===== src/rtl/uart_rx_if.sv =====
// uart_rx_if: bundles the receiver's serial input and decoded-word outputs.
// Optional macro: UART_RX_PARITY_EN adds the parityError strobe.
//
// Handshake: there is no ready. dataValid, frameError (and parityError) are
// single-cycle strobes that are mutually exclusive; a consumer must capture
// `data` in the cycle dataValid is high. `data` holds between frames.
interface uart_rx_if #(
  parameter int DataBits = 8
);
  logic                rx;
  logic [DataBits-1:0] data;
  logic                dataValid;
  logic                frameError;
  logic                busy;
  logic [2:0]          state;   // receiver FSM state, for observation only
`ifdef UART_RX_PARITY_EN
  logic                parityError;
`endif

  // master: the receiver itself
  modport master (
    input  rx,
    output data, dataValid, frameError, busy, state
`ifdef UART_RX_PARITY_EN
    , output parityError
`endif
  );

  // slave: the line driver / downstream consumer
  modport slave (
    output rx,
    input  data, dataValid, frameError, busy, state
`ifdef UART_RX_PARITY_EN
    , input parityError
`endif
  );
endinterface


===== src/rtl/uart_rx.sv =====
// uart_rx: 8N1 (configurable data width) UART receiver, LSB first, idle-high.
// Optional macro: UART_RX_PARITY_EN inserts an even-parity bit after the data.
module uart_rx #(
  parameter int ClockFrequency = 1000000,
  parameter int BaudRate       = 9600,
  parameter int DataBits       = 8
) (
  input  logic      clock,
  input  logic      reset,
  uart_rx_if.master bus
);
  localparam int BIT_CLKS  = ClockFrequency / BaudRate;
  localparam int HALF_CLKS = BIT_CLKS / 2;
  localparam int CW        = $clog2(BIT_CLKS) + 1;
  localparam int IW        = $clog2(DataBits);

  localparam logic [CW-1:0] BIT_LAST  = CW'(BIT_CLKS - 1);
  localparam logic [CW-1:0] HALF_LAST = CW'(HALF_CLKS - 1);
  localparam logic [IW-1:0] IDX_LAST  = IW'(DataBits - 1);

  typedef enum logic [2:0] {
    IDLE   = 3'd0,
    START  = 3'd1,
    DATA   = 3'd2,
    PARITY = 3'd3,
    STOP   = 3'd4,
    BREAK  = 3'd5
  } state_t;

  state_t              state;
  logic                rx_meta;
  logic                rx_s;
  logic [CW-1:0]       cnt;
  logic [IW-1:0]       idx;
  logic [DataBits-1:0] shift;
  logic [DataBits-1:0] data_q;
  logic                data_valid_q;
  logic                frame_error_q;
`ifdef UART_RX_PARITY_EN
  logic                parity_bit;
  logic                parity_error_q;
`endif

  // Two-flop synchronizer; idle-high line so both flops reset to 1.
  always_ff @(posedge clock or posedge reset) begin
    if (reset) begin
      rx_meta <= 1'b1;
      rx_s    <= 1'b1;
    end else begin
      rx_meta <= bus.rx;
      rx_s    <= rx_meta;
    end
  end

  // Receive FSM: bit timing, data shift register and the output strobes.
  always_ff @(posedge clock or posedge reset) begin
    if (reset) begin
      state          <= IDLE;
      cnt            <= '0;
      idx            <= '0;
      shift          <= '0;
      data_q         <= '0;
      data_valid_q   <= 1'b0;
      frame_error_q  <= 1'b0;
`ifdef UART_RX_PARITY_EN
      parity_bit     <= 1'b0;
      parity_error_q <= 1'b0;
`endif
    end else begin
      data_valid_q   <= 1'b0;
      frame_error_q  <= 1'b0;
`ifdef UART_RX_PARITY_EN
      parity_error_q <= 1'b0;
`endif
      case (state)
        IDLE: begin
          cnt <= '0;
          if (!rx_s) state <= START;
        end
        START: begin
          // Re-check the line at mid start bit to reject glitches.
          if (cnt == HALF_LAST) begin
            cnt   <= '0;
            idx   <= '0;
            state <= rx_s ? IDLE : DATA;
          end else begin
            cnt <= cnt + 1'b1;
          end
        end
        DATA: begin
          if (cnt == BIT_LAST) begin
            cnt   <= '0;
            shift <= {rx_s, shift[DataBits-1:1]};
            if (idx == IDX_LAST) begin
`ifdef UART_RX_PARITY_EN
              state <= PARITY;
`else
              state <= STOP;
`endif
            end else begin
              idx <= idx + 1'b1;
            end
          end else begin
            cnt <= cnt + 1'b1;
          end
        end
`ifdef UART_RX_PARITY_EN
        PARITY: begin
          if (cnt == BIT_LAST) begin
            cnt        <= '0;
            parity_bit <= rx_s;
            state      <= STOP;
          end else begin
            cnt <= cnt + 1'b1;
          end
        end
`endif
        STOP: begin
          // Leaving at mid stop bit leaves half a bit to catch the next start.
          if (cnt == BIT_LAST) begin
            cnt <= '0;
            if (rx_s) begin
              state <= IDLE;
`ifdef UART_RX_PARITY_EN
              if ((^shift) ^ parity_bit) begin
                parity_error_q <= 1'b1;
              end else begin
                data_q       <= shift;
                data_valid_q <= 1'b1;
              end
`else
              data_q       <= shift;
              data_valid_q <= 1'b1;
`endif
            end else begin
              frame_error_q <= 1'b1;
              state         <= BREAK;
            end
          end else begin
            cnt <= cnt + 1'b1;
          end
        end
        BREAK: begin
          // A held-low line must return high before a new frame is accepted.
          cnt <= '0;
          if (rx_s) state <= IDLE;
        end
        default: begin
          cnt   <= '0;
          state <= IDLE;
        end
      endcase
    end
  end

  assign bus.data       = data_q;
  assign bus.dataValid  = data_valid_q;
  assign bus.frameError = frame_error_q;
  assign bus.busy       = (state != IDLE);
  assign bus.state      = state;
`ifdef UART_RX_PARITY_EN
  assign bus.parityError = parity_error_q;
`endif

endmodule


===== src/flat_wrapper.sv =====
// flat-port wrapper written by rule: the top's interface ports become plain ports
module uart_rx_flat 
#(
  parameter int ClockFrequency = 1000000,
  parameter int BaudRate       = 9600,
  parameter int DataBits       = 8
)
  (clock, reset, bus_rx, bus_data, bus_dataValid, bus_frameError, bus_busy, bus_state);
  uart_rx_if #(.DataBits(DataBits)) bus_i ();
  input  logic clock;
  input  logic reset;
  input wire logic [$bits(bus_i.rx)-1:0] bus_rx;
  output wire logic [$bits(bus_i.data)-1:0] bus_data;
  output wire logic [$bits(bus_i.dataValid)-1:0] bus_dataValid;
  output wire logic [$bits(bus_i.frameError)-1:0] bus_frameError;
  output wire logic [$bits(bus_i.busy)-1:0] bus_busy;
  output wire logic [$bits(bus_i.state)-1:0] bus_state;
  assign bus_i.rx = bus_rx;
  assign bus_data = bus_i.data;
  assign bus_dataValid = bus_i.dataValid;
  assign bus_frameError = bus_i.frameError;
  assign bus_busy = bus_i.busy;
  assign bus_state = bus_i.state;
  uart_rx #(.ClockFrequency(ClockFrequency), .BaudRate(BaudRate), .DataBits(DataBits)) u_core (.clock(clock), .reset(reset), .bus(bus_i));
endmodule

===== config.mk =====
export PLATFORM = asap7
export DESIGN_NAME = uart_rx_flat
export DESIGN_NICKNAME = d
export VERILOG_FILES = /design/src/rtl/uart_rx_if.sv /design/src/rtl/uart_rx.sv /design/src/flat_wrapper.sv
export SDC_FILE = /design/constraint.sdc
export NUM_CORES = 1
export LEC_CHECK = 0
export ABC_AREA = 1
export BUFFER_PORTS_ARGS = -buffer_cell BUFx2_ASAP7_75t_R
export CAP_MARGIN = 30
export CORE_UTILIZATION = 45
export CORNER = BC
export DETAILED_ROUTE_END_ITERATION = 12
export PLACE_DENSITY_LB_ADDON = 0.05
export SKIP_LAST_GASP = 1
export SYNTH_ARGS = -nofsm -noshare
export SYNTH_HDL_FRONTEND = slang
export SYNTH_SLANG_ARGS = --single-unit
export TNS_END_PERCENT = 50

===== constraint.sdc =====
# times in ps, capacitances in fF
create_clock -name clock -period 190 [get_ports clock]
set_input_delay 9.5 -clock clock [delete_from_list [all_inputs] [get_ports clock]]
set_output_delay 9.5 -clock clock [all_outputs]
set_load 0.5 [all_outputs]

==> summary.md, run 1 <==
| Metric | Value |
|---|---|
| Largest buffer count on any clock path | 2 |
| Nets@finish | 276 |
| Synth top area share | 0.437 |
| Total Wirelength | 408 µm |
| Fin util | 0.556 |
| Setup violators final | 0 |
| PwrDens | 9710 nW/µm² |
| Power Internal | 226 µW |
| Initial cell density of the core | 0.468 |
| Die X | 10.1 µm |
| DP HPWL | 303 µm |
| Crit-path cells | NAND2x2 -> NOR2x2 -> NAND2x2 -> INVx1 -> NOR2x1 -> NAND2x1 -> OAI21x1 -> NAND2x1 |
| Seq/Total Area, Yosys | 0.437 |
| 1st-pass router iterations | 2 |
| First-pass GRT wire length | 720 µm |
| Clock Power Share | 0.474 |
| Slowest CP cell | DFFASRHQNx1 |
| Status | finished, final reports clean |
| Num CTS Buffers | 5 |
| Skew final | 3.21 ps |
| Yosys reg bits | 34 |
| Crit path required time | 216 ps |
| Root Driver | BUFx2 |
| Arr. time, crit path | 207 ps |
| Placer Congestion | 0.521 |
| Sw Share | 0.335 |
| Total grt overflow | 0 |
| FFs w/ async S/R, synth | 1.00 |
| Post-synth top area cell | DFFASRHQNx1 |
| DRC Markers | 0 |
| Max Clk Rate | 5.52 GHz |
| Max incr delay on CP | 62 ps |
| Min Tclk post-route | 181 ps |
| Share of cells above drive strength 1 | 0.288 |
| Synth Cell Area | 29.5 µm² |
| Max Slew Vio Count | 0 |
| Max-cap violations | 0 |
| CTS tree | done |
| Row count | 29 |
| Placeable Area | 63.0 µm² |
| Least-Margin Pin Slew | 78.1 ps |
| GRT Total Usage | 0.0556 |
| CP Capture Type | flop |
| Leakage | 0.0187 µW |
| Clk Latency, worst-skew pair | 38 ps |
| Post-synth top flop | DFFASRHQNx1 |
| Comb pwr share | 0.063 |
| Largest net degree at the start of global routing | 35 |
| CTS Sinks | 34 |
| Ys Warns | 1 |
| Post-synth top cells | 35 x INVx1, 34 x DFFASRHQNx1, 34 x NOR2x1 |
| Wire per inst | 1.23 µm |
| Max rail drop VDD | 2420 µV |
| Startpoint types | flop |
| Fin. Hold Viols | 0 |
| Antenna diodes | 0 |
| Vias per cell | 5.19 |
| Post-Route Setup TNS | 0 ps |
| Synth cell types | 32 |
| Die Ht | 10.1 µm |
| Sequential fraction of design power | 0.462 |
| P&R area growth vs syn | 19.0% |
| Drt first-iter violations | 12 |
| Crit-path max FO | 8 |
| Tcrit/Tclk final | 0.953 |
| Hold crit path type | in2reg |
| Top-count cell post-synth | INVx1 |
| NetSw | 114 µW |
| Clock slew at reported path FFs | 25 ps |
| Vias | 1722 |
| H-tree levels | 2 |
| Final ANT Viol Nets | 0 |
| Ports | 17 |
| Vias in the first global route | 1649 |
| Syn Area/Cell | 0.141 µm² |
| Synth top area cells | DFFASRHQNx1 44%, NOR2x1 10%, INVx1 5.2% |
| Worst relative slew slack | 0.756 |
| Port bufs | 16 |
| RSZ-0062 raised after global routing | false |
| Crit Path Category | reg2reg |
| Synth Instances | 209 |
| DIE AREA | 102 µm² |
[path summary, 6_finish.rpt]
| path | end | cells after the start | from | slack (ps) |
|---|---|---|---|---|
| worst max-delay path | u_core.bus.state[0]$_DFFE_PP0P_ | 8 | u_core.bus.state[2]$_DFFE_PP0P_ | 9 |
| worst min-delay path | u_core.rx_meta$_DFF_PP1_ | 4 | bus_rx | 3 |
| worst max register to register | u_core.bus.state[0]$_DFFE_PP0P_ | 8 | u_core.bus.state[2]$_DFFE_PP0P_ | 9 |
| worst min register to register | u_core.rx_s$_DFF_PP1_ | 1 | u_core.rx_meta$_DFF_PP1_ | 30 |
| max in group asynchronous | u_core.rx_s$_DFF_PP1_ | 4 | reset | 144 |
| min in group asynchronous | u_core.bus.data[5]$_DFFE_PP0P_ | 4 | reset | 5 |
[sequential cells by signal, indices dropped and copies added (netlist names)]
name and count:
u_core.bus.frameError 1, u_core.rx_s 1, u_core.idx 3, u_core.bus.data 8, u_core.shift 8, u_core.bus.state 3
u_core.bus.dataValid 1, u_core.rx_meta 1, u_core.cnt 8
[cell usage in the layout (no fill, tap or decap), types with 8 or more instances in the layout]
cell type / n
AND2x2: 8
AO21x1: 17
AOI21x1: 8
BUFx2: 25
DFFASRHQNx1: 34
INVx1: 35
NAND2x1: 12
NOR2x1: 33
OAI21x1: 8
TIEHIx1: 34
[cells by family after synthesis]
kind of cell | after synthesis | synth area share
AO/OA/AOI/OAI | 38 | 0.133
AND/OR/NAND/NOR | 82 | 0.299
flip-flops | 34 | 0.437
XOR/XNOR | 5 | 0.0272
buffers and inverters | 49 | 0.102
other | 1 | 0.00148
[layout make-up]
type / instances / area (µm²)
fill: 372 / 27.9
multi-input combinational: 125 / 13.6
sequential: 34 / 12.9
timing repair buffer: 31 / 2.65
inverter: 42 / 2.07
tap: 58 / 1.69
tie: 34 / 1.49
clock buffer: 6 / 0.539
clock inverter: 2 / 0.146
[worst max-delay path: cells and delay by family (launching register included)]
family	cells	cell delay, ps
AND/OR/NAND/NOR	6	81
AO/OA/AOI/OAI	1	10
flip-flops	1	62
buffers and inverters	1	12
[through the flow]
step           instance area, µm²  instances  setup slack (ps)  hold WS, ps  power, µW
3_3_place_gp                 33.5        316              7.70         10.6        183
3_5_place_dp                 33.5        316              6.48         10.6        182
5_1_grt                      35.1        332             0.491         1.33        354
4_1_cts                      34.5        328              3.32         1.50        344
2_1_floorplan                30.9        242              12.8       -0.472        179
6_report                     35.1        332              8.99         3.42        340
[power groups by stage]
stage          Clock [µW]  Sequential [µW]  Combinational (µW)
2_1_floorplan           0              162                17.2
4_1_cts               165              157                21.4
3_3_place_gp            0              163                19.8
6_report              161              157                21.5
5_1_grt               173              158                23.2
3_5_place_dp            0              163                19.7
[routing by layer]
metal	vias to the layer above	routed length [µm]	GRT usage
M5	0	8	0.0173
M4	10	29	0.0215
M6	0	0	0
M1	724	-	-
M7	-	0	0
M2	945	172	0.124
M3	43	198	0.110
[repair_timing]
item	in CTS	in global routing
setup endpoints to repair	0	9
hold endpoints to repair	33	0
setup buffers	0	4
gates resized for setup	0	2
hold buffers	4	0
Note: power is estimated with default switching activity, not from simulation.
==> inputs of run 2 (changes only) <==
--- a/config.mk
+++ b/config.mk
@@ -10,6 +10,7 @@
 export CAP_MARGIN = 30
 export CORE_UTILIZATION = 45
 export CORNER = BC
+export CTS_BUF_LIST = BUFx4_ASAP7_75t_R BUFx8_ASAP7_75t_R
 export DETAILED_ROUTE_END_ITERATION = 12
 export PLACE_DENSITY_LB_ADDON = 0.05
 export SKIP_LAST_GASP = 1
==> summary.md, run 2 (synthesis gave the netlist of run 1 again) <==
| Metric | Value |
|---|---|
| HP Start | bus_rx |
| Vias | 1738 (+0.93%) |
| Share of cells above drive strength 1 | 0.279 (-0.00891) |
| Setup violators final | 0 (unchanged) |
| Sequential fraction of design power | 0.431 (-0.031) |
| Num CTS Buffers | 5 (unchanged) |
| Clock slew at reported path FFs | 17 ps (-9 ps) |
| PwrDens | 10500 nW/µm² (+8.4%) |
| DIE AREA | 102 µm² (unchanged) |
| Die X | 10.1 µm (unchanged) |
| Row count | 29 (unchanged) |
| Leakage | 0.0184 µW (-1.8%) |
| Status | finished, final reports clean |
| Wire per inst | 1.23 µm (+0.11%) |
| Min Tclk post-route | 183 ps (+1.68 ps) |
| H-tree levels | 2 (unchanged) |
| Placer Congestion | 0.521 (unchanged) |
| Reg2reg end | u_core.bus.state[2]$_DFFE_PP0P_ |
| Startpoint types | flop |
| Max Clk Rate | 5.47 GHz (-0.92%) |
| Ports | 17 (unchanged) |
| 1st-pass router iterations | 2 (unchanged) |
| WHS Endpoint | u_core.rx_meta$_DFF_PP1_ |
| Fin util | 0.554 (-0.00231) |
| Root Driver | BUFx4 |
| Antenna diodes | 0 (unchanged) |
| Crit-path max FO | 4 (-4) |
| Skew final | 2.69 ps (-0.516 ps) |
| Crit-path cells | NOR2x2 -> INVx3 -> NOR2x1 -> INVx1 -> OAI21x1 -> NAND2x2 -> BUFx3 -> OAI21x1 -> NAND2x1 |
| Hold Crit Depth | 4 (unchanged) |
| Largest buffer count on any clock path | 2 (unchanged) |
| Least-Margin Pin Slew | 77.6 ps (-0.458 ps) |
| Max Slew Vio Count | 0 (unchanged) |
| Placed cell count | 316 (unchanged) |
| CP Capture Type | flop |
| Worst relative slew slack | 0.757 (+0.00143) |
| Worst path buffer plus inverter count | 3 (+2) |
| Power, Total | 367 µW (+7.9%) |
| CTS Sinks | 34 (unchanged) |
| GRT Total Usage | 0.0552 (-0.000354) |
| CP delay by family, top | simple AND/OR/NAND/NOR gates |
| Max incr delay on CP | 53 ps (-9 ps) |
| Slowest CP cell | DFFASRHQNx1 |
| Vias per cell | 5.27 (+1.5%) |
| Max rail drop VDD | 3720 µV (+54%) |
| Initial cell density of the core | 0.468 (unchanged) |
| Power Internal | 254 µW (+12%) |
| P&R area growth vs syn | 18.5% |
| Arr. time, crit path | 210 ps (+3 ps) |
| # resized after CTS | 0 (unchanged) |
| Largest net degree at the start of global routing | 35 (unchanged) |
| Crit Path Category | reg2reg |
| Fin. Hold Viols | 0 (unchanged) |
| Most frequent CP cell | OAI21x1 |
| First-pass GRT wire length | 718 µm (-0.28%) |
| Placeable Area | 63.0 µm² (unchanged) |
| CTS tree | done |
| FF-to-FF path depth | 9 (+1) |
| Worst reg2reg path startpoint | u_core.cnt[0]$_DFF_PP0_ |
| Final Non-Filler Cells | 330 (-0.60%) |
| Most frequent cells in the layout | 35 x INVx1, 34 x NOR2x1, 34 x DFFASRHQNx1, 34 x TIEHIx1, 20 x BUFx2 |
| Comb pwr share | 0.058 (-0.005) |
| Final ANT Viol Nets | 0 (unchanged) |
| Port bufs | 16 (unchanged) |
| Drt first-iter violations | 21 (+9) |
| Cell area after layout | 34.9 µm² (-0.42%) |
| Clock Power Share | 0.511 (+0.037) |
| RSZ-0062 raised after global routing | true |
| Sw Share | 0.308 (-0.0271) |
| Number of fill cells in the layout | 365 (-1.9%) |
| Clk Latency, worst-skew pair | 41 ps (+3 ps) |
| Nets@finish | 274 (-0.72%) |
| NetSw | 113 µW (-0.79%) |
| Max-cap violations | 0 (unchanged) |
| CP Depth | 9 (+1) |
| Vias in the first global route | 1645 (-0.24%) |
| Most common cell after layout, fill and taps aside | INVx1 |
| DP HPWL | 303 µm (unchanged) |
| Tcrit/Tclk final | 0.962 (+0.00885) |
| Reg2Reg Setup Slack | 7 ps (-2 ps) |
| Die Ht | 10.1 µm (unchanged) |
| Total grt overflow | 0 (unchanged) |
| Total Wirelength | 406 µm (-0.49%) |
| Crit path required time | 217 ps (+2 ps) |
| Placed Area | 33.5 µm² (unchanged) |
| DRC Markers | 0 (unchanged) |
| Hold crit path type | in2reg |
## run 2: worst max path at each step
stage / from / end / slack [ps]
6_report: u_core.cnt[0]$_DFF_PP0_ / u_core.bus.state[2]$_DFFE_PP0P_ / 7
4_1_cts: u_core.bus.state[2]$_DFFE_PP0P_ / u_core.cnt[2]$_DFF_PP0_ / 5
5_1_grt: u_core.cnt[2]$_DFF_PP0_ / u_core.bus.state[2]$_DFFE_PP0P_ / -0.8
3_5_place_dp: u_core.cnt[0]$_DFF_PP0_ / u_core.cnt[2]$_DFF_PP0_ / 6
3_3_place_gp: u_core.cnt[0]$_DFF_PP0_ / u_core.cnt[4]$_DFF_PP0_ / 8
2_1_floorplan: u_core.cnt[4]$_DFF_PP0_ / u_core.bus.data[0]$_DFFE_PP0P_ / 13
## run 2: cell type report
| class | count | area (µm²) | share of cell area |
|---|---|---|---|
| inverters | 42 | 2.07 | 0.0593 |
| flip-flops and latches | 34 | 12.9 | 0.369 |
| clock inverters | 2 | 0.146 | 0.00418 |
| tie cells | 34 | 1.49 | 0.0426 |
| well taps | 58 | 1.69 | 0.0485 |
| repair buffers | 29 | 2.42 | 0.0693 |
| clock buffers | 6 | 0.685 | 0.0196 |
| multi-input cells | 125 | 13.5 | 0.387 |
## run 2: tightest hold or removal path, stage by stage
cell and delay, ps:
BUFx2 11, BUFx2 12, BUFx2 12, BUFx2 12
## run 2: stage by stage
stage / setup TNS, ps / setup WS [ps] / hold WS, ps
after floorplan: 0 / 12.8 / -0.472
after global placement: 0 / 7.70 / 10.6
after detailed placement: 0 / 6.48 / 10.6
after CTS: 0 / 4.89 / 0.384
after global routing: -0.787 / -0.787 / 0.969
final: 0 / 7.31 / 2.15
## run 2: per-layer routing
| metal | routed length, µm | GRT usage |
|---|---|---|
| M5 | 8 | 0.0161 |
| M3 | 195 | 0.109 |
| M7 | 0 | 0 |
| M2 | 169 | 0.124 |
| M4 | 32 | 0.0215 |
| M6 | 0 | 0 |
## run 2: repair_timing
action	in CTS	in global routing
setup buffers	0	2
endpoints found under the hold margin	33	0
endpoints found under the setup margin	0	6
hold buffers	4	0
## run 2: power groups by stage
stage               clock network (µW)  logic, µW  registers (µW)
global placement                     0       19.8             163
detailed placement                   0       19.7             163
floorplan                            0       17.2             162
finish                             188       21.5             158
CTS                                193       21.4             158
global route                       200       23.2             158
==> inputs of run 3 (changes only) <==
--- a/config.mk
+++ b/config.mk
@@ -8,6 +8,7 @@
 export ABC_AREA = 1
 export BUFFER_PORTS_ARGS = -buffer_cell BUFx2_ASAP7_75t_R
 export CAP_MARGIN = 30
+export CORE_ASPECT_RATIO = 1.75
 export CORE_UTILIZATION = 45
 export CORNER = BC
 export CTS_BUF_LIST = BUFx4_ASAP7_75t_R BUFx8_ASAP7_75t_R
==> summary.md, run 3 (synthesis gave the netlist of run 1 again) <==
| Metric | Value |
|---|---|
| Final Non-Filler Cells | 357 (+8.2%) |
| 1st-pass router iterations | 2 (unchanged) |
| Nets@finish | 281 (+2.6%) |
| First-pass GRT wire length | 766 µm (+6.7%) |
| RSZ-0062 raised after global routing | true |
| Vias | 1762 (+1.4%) |
| P&R area growth vs syn | 22.7% |
| Crit path required time | 220 ps (+2 ps) |
| Port bufs | 16 (unchanged) |
| Most frequent CP cell | NOR2x2 |
| Initial cell density of the core | 0.463 (-0.00503) |
| Status | finished, final reports clean |
| Final ANT Viol Nets | 0 (unchanged) |
| Skew final | 2.94 ps (+0.245 ps) |
| Leakage | 0.0194 µW (+5.4%) |
| Placed Area | 34.2 µm² (+2.1%) |
| Most common cell after layout, fill and taps aside | INVx1 |
| GRT Total Usage | 0.0586 (+0.00340) |
| Arr. time, crit path | 215 ps (+5 ps) |
| Crit-path cells | NAND2x2 -> NOR2x2 -> INVx1 -> AOI21x1 -> NOR2x2 -> NAND3x1 -> NAND2x1 |
| Least-Margin Pin Slew | 88.9 ps (+11.3 ps) |
| Total Wirelength | 451 µm (+11%) |
| CTS Sinks | 34 (unchanged) |
| Row count | 39 (+34%) |
| Crit-path max FO | 8 (+4) |
| Vias in the first global route | 1739 (+5.7%) |
| Fin. Hold Viols | 0 (unchanged) |
| Setup violators final | 0 (unchanged) |
| Root Driver | BUFx4 |
| Share of cells above drive strength 1 | 0.297 (+0.0181) |
| Antenna diodes | 0 (unchanged) |
| Max rail drop VDD | 3670 µV (-1.4%) |
| Most frequent cells in the layout | 35 x INVx1, 34 x NOR2x1, 34 x DFFASRHQNx1, 34 x TIEHIx1, 22 x BUFx2 |
| # resized after CTS | 0 (unchanged) |
| Max Slew Vio Count | 0 (unchanged) |
| CP Capture Type | flop |
| Largest buffer count on any clock path | 2 (unchanged) |
| Total grt overflow | 0 (unchanged) |
| Largest net degree at the start of global routing | 23 (-34%) |
| Max Clk Rate | 5.40 GHz (-1.4%) |
| Ports | 17 (unchanged) |
| Startpoint types | flop |
| Crit Path Category | reg2reg |
| PwrDens | 10300 nW/µm² (-2.3%) |
| Clk Latency, worst-skew pair | 41 ps (about the same) |
| Tcrit/Tclk final | 0.975 (+0.0139) |
| Placed cell count | 338 (+7.0%) |
| Die Ht | 12.7 µm (+26%) |
| Max incr delay on CP | 64 ps (+11 ps) |
| CTS tree | done |
| Clock slew at reported path FFs | 16 ps (about the same) |
| Cell area after layout | 36.1 µm² (+3.6%) |
| Drt first-iter violations | 15 (-29%) |
| Min Tclk post-route | 185 ps (+2.64 ps) |
| Setup slack after placement | 5.19 ps (-1.29 ps) |
| Num CTS Buffers | 5 (unchanged) |
| Reg2Reg Setup Slack | 5 ps (-3 ps) |
| Final worst slack | 4.67 ps (-2.64 ps) |
| Vias per cell | 4.94 (-6.3%) |
| Worst relative slew slack | 0.722 (-0.0354) |
| DIE AREA | 103 µm² (+1.2%) |
| Placeable Area | 63.7 µm² (+1.1%) |
| Wire per inst | 1.26 µm (+2.7%) |
| Max-cap violations | 0 (unchanged) |
| Slowest CP cell | DFFASRHQNx1 |
| H-tree levels | 2 (unchanged) |
| Die X | 8.12 µm (-20%) |
| DRC Markers | 0 (unchanged) |
| DP HPWL | 346 µm (+14%) |
| Placer Congestion | 0.486 (-6.7%) |
| Hold crit path type | in2async |
## run 3: layout make-up
| type | instances | area, µm² |
|---|---|---|
| flip-flops and latches | 34 | 12.9 |
| inverters | 42 | 2.07 |
| clock inverters | 1 | 0.0583 |
| tie cells | 34 | 1.49 |
| well taps | 78 | 2.27 |
| multi-input cells | 125 | 13.5 |
| repair buffers | 36 | 3.06 |
| clock buffers | 7 | 0.787 |
| fillers | 394 | 27.5 |
## run 3: where the power goes
| group | switching [µW] | total [µW] | leakage, µW | internal, µW |
|---|---|---|---|---|
| Combinational | 16.8 | 22.7 | 0.0152 | 5.84 |
| Sequential | 0.931 | 158 | 0.00351 | 157 |
| Clock | 90.0 | 191 | 0.000641 | 100 |
## run 3: what timing repair did
| item | CTS | global route |
|---|---|---|
| setup buffers | 0 | 5 |
| hold endpoints to repair | 13 | 1 |
| setup endpoints to repair | 0 | 11 |
| hold buffers | 5 | 1 |
## run 3: per-layer routing
layer	GRT usage	wire length [µm]	vias to the layer above
M7	0	0	-
M6	0	0	0
M5	0.0273	16	0
M4	0.0195	21	15
M3	0.138	259	42
M2	0.0992	153	971
M1	-	-	734
## run 3: worst paths after layout
kind | startpoint | to | cells past startpoint
min in group clock | bus_rx | u_core.rx_meta$_DFF_PP1_ | 5
max in group asynchronous | reset | u_core.cnt[3]$_DFF_PP0_ | 5
setup reg to reg | u_core.bus.state[0]$_DFFE_PP0P_ | u_core.bus.state[0]$_DFFE_PP0P_ | 7
hold reg to reg | u_core.rx_meta$_DFF_PP1_ | u_core.rx_s$_DFF_PP1_ | 1
hold / removal | reset | u_core.idx[2]$_DFFE_PP0P_ | 4
setup / recovery | u_core.bus.state[0]$_DFFE_PP0P_ | u_core.bus.state[0]$_DFFE_PP0P_ | 7
## run 3: per-stage QoR
stage / setup TNS (ps) / utilization / total power [µW] / hold WS (ps)
floorplan: 0 / - / 179 / -0.472
global placement: 0 / 0.538 / 183 / 10.6
detailed placement: 0 / 0.538 / 183 / 10.7
CTS: 0 / 0.557 / 377 / 0.0689
global route: -6.04 / 0.568 / 386 / 10.5
finish: 0 / 0.568 / 372 / 9.60
## run 3: critical path: cells and delay by family (launching register included)
kind | cells | cell delay, ps
and+or+nand+nor | 5 | 78
DFF | 1 | 64
buffers and inverters | 1 | 16
AOI/OAI and AO/OA | 1 | 12
